==> config.mk <==
export PLATFORM = ihp-sg13g2
export DESIGN_NAME = slice_packer
export DESIGN_NICKNAME = d
export VERILOG_FILES = /design/src/rtl/slice_packer.sv
export SDC_FILE = /design/constraint.sdc
export NUM_CORES = 1
export LEC_CHECK = 0
export BUFFER_PORTS_ARGS = -buffer_cell sg13g2_buf_1
export CAP_MARGIN = 5
export CORE_UTILIZATION = 50
export CTS_BUF_LIST = sg13g2_buf_2 sg13g2_buf_4 sg13g2_buf_8
export DETAILED_ROUTE_END_ITERATION = 16
export HOLD_SLACK_MARGIN = 0.1
export PLACE_DENSITY_LB_ADDON = 0.08
export SLEW_MARGIN = 20
export SYNTH_ARGS = -nofsm -noshare
export SYNTH_HDL_FRONTEND = slang
export SYNTH_SLANG_ARGS = --single-unit
==> constraint.sdc <==
create_clock -name i_clk -period 1.15 [get_ports i_clk]
set_clock_uncertainty 0.15 [all_clocks]
set_input_delay 0.0575 -clock i_clk [delete_from_list [all_inputs] [get_ports i_clk]]
set_output_delay 0.0575 -clock i_clk [all_outputs]
set_load 0.01 [all_outputs]
==> src/rtl/slice_packer.sv <==
// Assembles a stream of BUS_SIZE words into one NUM_SLICES*BUS_SIZE word,
// filling slice 0 upward, then holds it under a valid/ready handshake.
//
// state | meaning
// FILL  | accepting input words into o_data[o_slice]
// HOLD  | assembled word presented on o_data, waiting for i_ready
module slice_packer #(
  parameter  int BITS_ENABLES = 2,
  parameter  int BUS_SIZE     = 8,
  localparam int NUM_SLICES   = 2**BITS_ENABLES
) (
  input  logic                           i_clk,
  input  logic                           i_reset,
  input  logic                           i_flush,
  input  logic                           i_valid,
  input  logic [BUS_SIZE-1:0]            i_data,
  output logic                           o_ready,
  output logic [NUM_SLICES*BUS_SIZE-1:0] o_data,
  output logic                           o_valid,
  input  logic                           i_ready,
  output logic [BITS_ENABLES-1:0]        o_slice
);

  typedef enum logic {FILL, HOLD} state_t;

  localparam logic [BITS_ENABLES-1:0] LAST_SLICE = BITS_ENABLES'(NUM_SLICES - 1);
  localparam logic [BITS_ENABLES-1:0] ONE        = BITS_ENABLES'(1);

  state_t state;

  // o_valid/o_ready are registered copies of the state so no input reaches them
  always_ff @(posedge i_clk or posedge i_reset) begin
    if (i_reset) begin
      state   <= FILL;
      o_slice <= '0;
      o_data  <= '0;
      o_valid <= 1'b0;
      o_ready <= 1'b1;
    end else if (i_flush) begin
      state   <= FILL;
      o_slice <= '0;
      o_data  <= '0;
      o_valid <= 1'b0;
      o_ready <= 1'b1;
    end else begin
      case (state)
        FILL: begin
          if (i_valid) begin
            o_data[int'(o_slice)*BUS_SIZE +: BUS_SIZE] <= i_data;
            if (o_slice == LAST_SLICE) begin
              o_slice <= '0;
              state   <= HOLD;
              o_valid <= 1'b1;
              o_ready <= 1'b0;
            end else begin
              o_slice <= o_slice + ONE;
            end
          end
        end
        HOLD: begin
          if (i_ready) begin
            state   <= FILL;
            o_data  <= '0;
            o_valid <= 1'b0;
            o_ready <= 1'b1;
          end
        end
        default: begin
          state   <= FILL;
          o_slice <= '0;
          o_data  <= '0;
          o_valid <= 1'b0;
          o_ready <= 1'b1;
        end
      endcase
    end
  end

endmodule

==> results of run 1 <==
==> routing by layer <==
metal / global-route usage (%) / up-vias / part of all wire (%)
Metal2: 20.3 / 688 / 55
Metal3: 10.7 / 41 / 43
Metal1: - / 776 / -
Metal4: 0.147 / 0 / 2.8
Metal5: 0 / - / 0
==> cell type report <==
| cell class | instances | share of cell area, % |
|---|---|---|
| clock buffer | 9 | 3.27 |
| clock inverter | 3 | 0.409 |
| inverter | 3 | 0.455 |
| multi-input combinational | 94 | 29.4 |
| sequential | 37 | 45.5 |
| timing repair buffer | 96 | 21.0 |
==> cell usage after synthesis <==
| library cell | count |
|---|---|
| a21o_1 | 32 |
| a21oi_1 | 4 |
| a221oi_1 | 11 |
| and2_1 | 1 |
| and3_1 | 1 |
| and4_1 | 24 |
| buf_1 | 3 |
| buf_2 | 5 |
| buf_4 | 5 |
| buf_8 | 2 |
| dfrbpq_1 | 37 |
| inv_1 | 3 |
| nand2_1 | 4 |
| nand2b_1 | 10 |
| nor2_1 | 1 |
| nor2_2 | 1 |
| nor2b_2 | 3 |
| or2_1 | 1 |
| xnor2_1 | 1 |
==> critical path: cells and delay by family <==
kind | cells | cell delay (ns)
buffers and inverters | 4 | 0.75
AOI/OAI and AO/OA | 2 | 0.26
==> where the power goes <==
part / total [mW] / switching, mW / internal, mW
clock network: 0.594 / 0.300 / 0.294
registers: 1.83 / 0.0214 / 1.80
logic: 0.241 / 0.131 / 0.111
==> sequential cells by signal (all words and copies together), names as in the netlist <==
register  cells
state         1
o_valid       1
o_data       32
o_slice       2
o_ready       1
==> cells by family after synthesis <==
| logic type | share of synthesized area [%] |
|---|---|
| compound gates | 18.9 |
| flops | 56.9 |
| xor+xnor | 0.455 |
| buf+inv | 6.37 |
| simple gates | 17.4 |
==> timing repair <==
item	in CTS	in global routing
setup endpoints to repair	0	27
gates resized for setup	0	5
endpoints found under the hold margin	41	0
setup buffers	0	2
hold buffers	11	0
==> path summary, 6_finish.rpt <==
kind,endpoint,depth (start not counted),slack (ns),startpoint
max in group asynchronous,o_data[22],5,0.21,i_reset
setup reg to reg,o_data[19],5,0.07,state
setup / recovery,o_data[11],6,0.05,i_ready
hold reg to reg,o_ready,2,0.15,o_ready
min in group asynchronous,o_data[2],3,0.35,i_reset
hold / removal,o_data[30],5,0.14,i_valid
==> reports/qor.csv, run 1 <==
stage,metric,value,unit
cts,CTS Buf Count,9,
pwr,Pwr per Cell Area,667,nW/um^2
timing,period utilization,95.5,%
setup_path,crit-path most repeated cell,buf_1,
global_routing,initial antenna violation count,0,
layout,most frequent cells in the layout,"79 x buf_1, 35 x dfrbpq_1, 32 x a21o_1",
route,final WL,6.71,mm
timing,unrepaired setup endpoints after global routing,false,
cts,Worst-Skew Late Latency,0.23,ns
pwr,leakage,147,nW
timing,max-fanout violation count,0,
global_routing,first-pass GRT wire length,10.3,mm
global_routing,vias in the first global route,1516,
pwr,total power,2.66,mW
timing,Rel. slew slack,91.5,%
route,Metal3 WL,2.86,mm
timing,"Slew Viols, Final",0,
layout,final cell count without fillers,242,
layout,Sequential cell area,1820,sq um
worst_hold_path,HP Class,in -> reg,
route,drt pass-1 iters,4,
die,die area,13200,sq um
cts,CTS tree,built,
die,I/O pins,49,
die,Tap Cells,0,
status,run status,"complete, no violations",
global_routing,pin count of the biggest net entering global routing,9,
placement,pre-CTS setup slack,0.0539,ns
placement,Placed Instance Area,3620,sq um
route,DRT iter0 DRCs,95,
cts,Sink Count,37,
placement,gpl congestion,0.574,
setup_path,Worst path slowest cell,dlygate4sd3_1,
logic_synthesis,sequential cell area fraction in the yosys report,56.9,%
route,wl on Metal2,3.66,mm
timing,final hold vios,0,
setup_path,Worst setup SP type,primary input,
timing,Hold WS,0.142,ns
route,DRT antenna net count,0,
die,Die W,115,microns
global_routing,grt ovf,0,
layout,area of the multi-input gates,1170,sq um
timing,Tmin final,1.10,ns
setup_path,peak per-stage delay on the critical path,0.36,ns
die,Initial Util,53.2,%
logic_synthesis,Unique masters post-synth,19,
timing,worst slew pin tran,0.213,ns
setup_path,crit-path cells,"dlygate4sd3_1, buf_1, buf_1, buf_1, a221oi_1, a21o_1",
cts,# H-tree levels,3,
setup_path,Worst EP required,1.12,ns
cts,"Reg clk slew, reported paths",0.04,ns
placement,Post-DP HPWL,5.01,mm
setup_path,Worst Path Max Fanout,7,
pwr,Max IR drop VDD,3.88,mV
layout,fin nets,254,
logic_synthesis,Yosys reg bits,37,
route,Via Count,1505,
timing,Max Freq,911,MHz
placement,port bufs,48,
timing,TNS Setup,0,ns
timing,Final Setup Violations,0,
route,drt wl/cell,27.7,microns
setup_path,critical path endpoint category,flop,
job,MaxCap Viol Count,0,
logic_synthesis,Cells after Synth,149,
placement,dpl cells,217,
layout,antenna cell count,0,
die,Rows,20,
layout,design area,3990,sq um
logic_synthesis,Area contributors post-synth,"dfrbpq_1 57%, a21o_1 13%, and4_1 11%, a221oi_1 5.0%, nand2b_1 2.8%",
layout,Layout fillers,298,
logic_synthesis,Syn Area/Cell,21.4,sq um
global_routing,all-layer global routing usage,7.51,%
logic_synthesis,Syn Nets,162,
layout,"most common cell after layout, fill and taps aside",buf_1,
cts,Clock Path Buffers,2,
route,vias per cell,6.22,
die,area of the core,5990,sq um
layout,Synth-to-Final Area Change,25.2,%
layout,share of cells above drive strength 1,9.09,%
setup_path,Worst EP arrival,1.07,ns
logic_synthesis,synthesized cell area,3190,sq um
route,DRC,0,
setup_path,critical path type,in -> reg,
logic_synthesis,Yosys top cell area share,56.9,%
layout,final core occ,66.6,%
cts,clock root buffer,buf_4,
die,die height,115,microns
route,Metal4 wire length,187,microns
logic_synthesis,Yosys top cell by area,dfrbpq_1,
logic_synthesis,synthesis warning total,1,
timing,post-route setup slack,0.0520,ns
Note: power is estimated with default switching activity, not from simulation.
==> inputs of run 2 (changes only) <==
Settings changed: CTS_BUF_LIST sg13g2_buf_2 sg13g2_buf_4 sg13g2_buf_8 to default, GPL_ROUTABILITY_DRIVEN from default to 0, SKIP_CTS_REPAIR_TIMING from default to 1.
==> run 2 against run 1 <==
  * Clock power barely moved
  * Power hardly changed
  * Maximum frequency shrank 2.2%
  * Worst hold slack better by 0.0061 ns
  * Register-to-register slack hardly changed
  * Global-route usage shrank 0.32 points
  * Sequential share of layout area barely moved
  * Utilization grew 0.061 points
==> reports/qor.csv, run 2 (same netlist as run 1, synthesis figures left out) <==
stage,metric,value,unit
status,run status,"complete, no violations",
placement,Post-DP HPWL,5.01,mm
layout,final cell count without fillers,245,
die,Initial Util,53.2,%
layout,antenna cell count,0,
layout,Layout fillers,295,
global_routing,vias in the first global route,1479,
setup_path,R2R setup slack,0.06,ns
job,MaxCap Viol Count,0,
layout,"most common cell after layout, fill and taps aside",buf_1,
placement,pre-CTS setup slack,0.0539,ns
worst_hold_path,HP Class,in -> reg,
cts,CTS tree,built,
route,DRT antenna net count,0,
setup_path,origin of the critical flop-to-flop path,state,
cts,Sink Count,37,
cts,Worst-Skew Late Latency,0.23,ns
timing,max-fanout violation count,0,
setup_path,Crit path depth,6,
placement,dpl cells,217,
setup_path,CP startpoint,i_flush,
pwr,leakage,147,nW
route,DRT iter0 DRCs,112,
die,die height,115,microns
route,Via Count,1511,
setup_path,crit-path most repeated cell,buf_1,
timing,TNS Setup,0,ns
timing,final hold vios,0,
die,Rows,20,
setup_path,R2R Path End,o_data[19],
route,DRC,0,
layout,share of cells above drive strength 1,8.16,%
setup_path,Worst Path Max Fanout,8,
route,vias per cell,6.17,
setup_path,Worst Setup EP,o_data[1],
die,area of the core,5990,sq um
setup_path,Buf/Inv on CP,4,
layout,final core occ,66.7,%
timing,Final Setup Violations,0,
cts,clock root buffer,buf_4,
route,drt pass-1 iters,4,
layout,largest reg by FF count,o_data,
setup_path,crit-path cells,"dlygate4sd3_1, buf_1, inv_1, buf_1, and4_1, a21o_1",
global_routing,pin count of the biggest net entering global routing,9,
placement,port bufs,48,
worst_hold_path,hold_sp,i_valid,
route,drt wl/cell,27.5,microns
layout,Synth-to-Final Area Change,25.3,%
timing,period utilization,97.7,%
timing,Max Freq,890,MHz
die,I/O pins,49,
cts,"Reg clk slew, reported paths",0.04,ns
global_routing,first-pass GRT wire length,9.84,mm
layout,most frequent cells in the layout,"83 x buf_1, 35 x dfrbpq_1, 32 x a21o_1",
cts,# H-tree levels,3,
cts,CTS Buf Count,9,
die,die area,13200,sq um
die,Die W,115,microns
timing,Tmin final,1.12,ns
global_routing,grt ovf,0,
global_routing,all-layer global routing usage,7.19,%
layout,top flop regs,"o_data (32), o_slice (2)",
setup_path,Worst setup SP type,primary input,
die,Tap Cells,0,
timing,Rel. slew slack,91.1,%
setup_path,Worst EP required,1.12,ns
setup_path,Worst EP arrival,1.09,ns
setup_path,Worst path slowest cell,dlygate4sd3_1,
layout,max reg flops,32,
global_routing,initial antenna violation count,0,
setup_path,reg2reg path depth,5,
timing,worst slew pin tran,0.222,ns
setup_path,peak per-stage delay on the critical path,0.36,ns
pwr,Pwr per Cell Area,667,nW/um^2
setup_path,critical path endpoint category,flop,
cts,Clock Path Buffers,2,
setup_path,"Largest delay share family, worst path",buffers and inverters,
layout,fin nets,257,
pwr,Max IR drop VDD,3.64,mV
timing,post-route setup slack,0.0269,ns
timing,"Slew Viols, Final",0,
route,final WL,6.74,mm
worst_hold_path,Worst Hold Depth,5,
setup_path,critical path type,in -> reg,
==> run 2: changes by cell type in the layout (fill, tap and decap cells not counted), sizes merged <==
cell / delta
buf: +3
==> run 2: report_power, final <==
part / switching (mW) / total, mW / internal (mW)
clock: 0.302 / 0.596 / 0.294
combinational: 0.132 / 0.241 / 0.109
sequential: 0.0210 / 1.83 / 1.80
==> run 2: cell type report <==
cell class | count | area (sq um) | area share [%]
clock buffers | 9 | 131 | 3.27
repair buffers | 99 | 842 | 21.1
clock inverters | 3 | 16.3 | 0.409
flip-flops and latches | 37 | 1820 | 45.5
inverters | 3 | 16.3 | 0.409
multi-input cells | 94 | 1170 | 29.4
==> run 2: metal layers <==
layer / track usage (%) / up-vias / wire length [microns]
Metal1: - / 781 / -
Metal2: 18.6 / 690 / 3660
Metal5: 0 / - / 0
Metal4: 0.147 / 0 / 166
Metal3: 10.9 / 40 / 2910
==> run 2: through the flow <==
| step | hold WS (ns) | area [sq um] | power [mW] |
|---|---|---|---|
| after global placement | 0.134 | 3620 | 2.05 |
| after floorplan | 0.0317 | 3190 | 1.97 |
| after detailed placement | 0.144 | 3620 | 2.06 |
| after global routing | 0.147 | 3990 | 2.76 |
| final | 0.148 | 3990 | 2.66 |
| after CTS | -0.0956 | 3770 | 2.64 |
==> run 2: worst min path at each step <==
stage,to
after CTS,o_data[11]
after global placement,o_valid
after global routing,o_data[30]
final,o_data[30]
after floorplan,o_data[13]
after detailed placement,o_ready
==> run 2: tightest hold or removal path, delay by kind of cell <==
kind,cells,cell delay (ns)
AND/OR/NAND/NOR,2,0.20
buffers and inverters,2,0.16
AO/OA/AOI/OAI,1,0.07
==> inputs of run 3 (changes only) <==
Settings changed: ABC_AREA from default to 1.
==> run 3 against run 2 <==
  * Count of clock-buffer cells in the layout stayed put
  * Register-to-register slack barely moved
  * Cell count increased by 16%
  * Largest power group unchanged
==> reports/qor.csv, run 3 <==
stage,metric,value,unit
cts,# H-tree levels,3,
die,Initial Util,52.2,%
logic_synthesis,synthesis warning total,1,
logic_synthesis,Yosys top cell area share,59.1,%
timing,Hold WS,0.0111,ns
timing,"Slew Viols, Final",0,
cts,CTS tree,built,
global_routing,all-layer global routing usage,6.76,%
logic_synthesis,Yosys top cell by area,dfrbpq_1,
logic_synthesis,most frequent cell after synthesis,nand2_1,
logic_synthesis,synthesized cell area,3070,sq um
timing,final hold vios,0,
logic_synthesis,Syn Nets,205,
status,run status,"complete, no violations",
route,DRT iter0 DRCs,115,
die,Die W,113,microns
die,Tap Cells,0,
die,Rows,20,
die,die area,12800,sq um
cts,"Reg clk slew, reported paths",0.04,ns
setup_path,origin of the critical flop-to-flop path,state,
timing,Rel. slew slack,90.5,%
worst_hold_path,Hold EP,o_slice[1],
logic_synthesis,Area contributors post-synth,"dfrbpq_1 59%, nand2_1 20%, nand3_1 9.5%, nor2b_1 2.4%, inv_1 2.1%",
logic_synthesis,sequential cell area fraction in the yosys report,59.1,%
setup_path,R2R Path End,o_data[9],
logic_synthesis,Yosys reg bits,37,
route,final WL,6.10,mm
timing,Tmin final,1.10,ns
layout,Synth-to-Final Area Change,28.2,%
placement,pre-CTS setup slack,0.0192,ns
layout,fin nets,297,
cts,clock root buffer,buf_4,
setup_path,Worst EP arrival,1.05,ns
setup_path,CP startpoint,state,
layout,largest reg by FF count,o_data,
global_routing,vias in the first global route,1481,
logic_synthesis,Syn Area/Cell,16.0,sq um
setup_path,Worst setup SP type,flop,
cts,Clock Path Buffers,2,
layout,final core occ,66.9,%
logic_synthesis,Cells after Synth,192,
logic_synthesis,top_reg_cell synth,dfrbpq_1,
route,DRC,0,
setup_path,reg2reg path depth,6,
global_routing,pin count of the biggest net entering global routing,9,
setup_path,critical path type,reg -> reg,
die,area of the core,5880,sq um
logic_synthesis,Unique masters post-synth,17,
timing,period utilization,96.0,%
worst_hold_path,Worst Hold Depth,4,
layout,"most common cell after layout, fill and taps aside",nand2_1,
layout,most frequent cells in the layout,"83 x nand2_1, 68 x buf_1, 37 x dfrbpq_1",
global_routing,first-pass GRT wire length,9.33,mm
timing,Max Freq,906,MHz
route,vias per cell,5.28,
placement,port bufs,48,
layout,max reg flops,32,
route,Via Count,1505,
logic_synthesis,Synth top cells by count,"84 x nand2_1, 37 x dfrbpq_1, 32 x nand3_1",
pwr,Pwr per Cell Area,714,nW/um^2
cts,Sink Count,37,
pwr,leakage,142,nW
placement,Post-DP HPWL,4.81,mm
route,drt wl/cell,21.4,microns
die,die height,113,microns
worst_hold_path,hold_sp,i_flush,
job,MaxCap Viol Count,0,
layout,share of cells above drive strength 1,9.12,%
layout,top flop regs,"o_data (32), o_slice (2)",
setup_path,R2R setup slack,0.05,ns
timing,max-fanout violation count,0,
timing,TNS Setup,0,ns
cts,CTS Buf Count,9,
worst_hold_path,HP Class,in -> reg,
route,drt pass-1 iters,4,
setup_path,Worst Path Max Fanout,6,
global_routing,grt ovf,0,
cts,Worst-Skew Late Latency,0.22,ns
route,DRT antenna net count,0,
global_routing,initial antenna violation count,0,
timing,worst slew pin tran,0.239,ns
setup_path,critical path endpoint category,flop,
pwr,Max IR drop VDD,4.50,mV
die,I/O pins,49,
setup_path,Worst EP required,1.10,ns
timing,post-route setup slack,0.0465,ns
layout,antenna cell count,0,
timing,Final Setup Violations,0,
-- run 3: kinds of logic (layout without fill, tap and decap cells) --
family          count (synthesis)  in the layout  synth area share (%)
simple gates                  132            132                  34.4
buf+inv                        20            113                  5.62
flops                          37             37                  59.1
compound gates                  3              3                 0.887
-- run 3: final cells by class --
class	count	area, sq um
flip-flops and latches	37	1810
clock buffers	9	131
clock inverters	3	16.3
multi-input cells	135	1100
repair buffers	87	789
inverters	14	83.5
fillers	299	1950
-- run 3: where the power goes --
part           total (mW)  internal (mW)  switching [mW]
clock network       0.580          0.294           0.286
logic               0.322          0.135           0.188
registers            1.91           1.87          0.0352
-- run 3: layer usage --
metal | part of all wire, % | up-vias | routed length [microns] | global-route usage [%]
Metal1 | - | 824 | - | -
Metal2 | 56 | 663 | 3400 | 17.3
Metal3 | 43 | 18 | 2600 | 10.6
Metal4 | 1.6 | 0 | 98 | 0
Metal5 | 0 | - | 0 | 0
-- run 3: worst max path at each step --
stage | endpoint | depth (start not counted)
floorplan | o_data[0] | 1
global placement | o_data[18] | 6
detailed placement | o_data[9] | 6
CTS | o_data[18] | 6
global route | o_data[9] | 6
finish | o_data[9] | 6
-- run 3: stage by stage --
step                total power [mW]  area, sq um  instances
floorplan                       2.09         3070        192
global placement                2.20         3490        252
detailed placement              2.21         3490        252
CTS                             2.78         3630        264
global route                    2.92         3930        285
finish                          2.81         3930        285
-- run 3: critical path, stage by stage, from the launching register on --
cell and delay, ns:
dfrbpq_1 0.21, nor2_2 0.14, inv_4 0.06, buf_1 0.13
nor2b_2 0.11, nand3_1 0.12, nand2_1 0.06
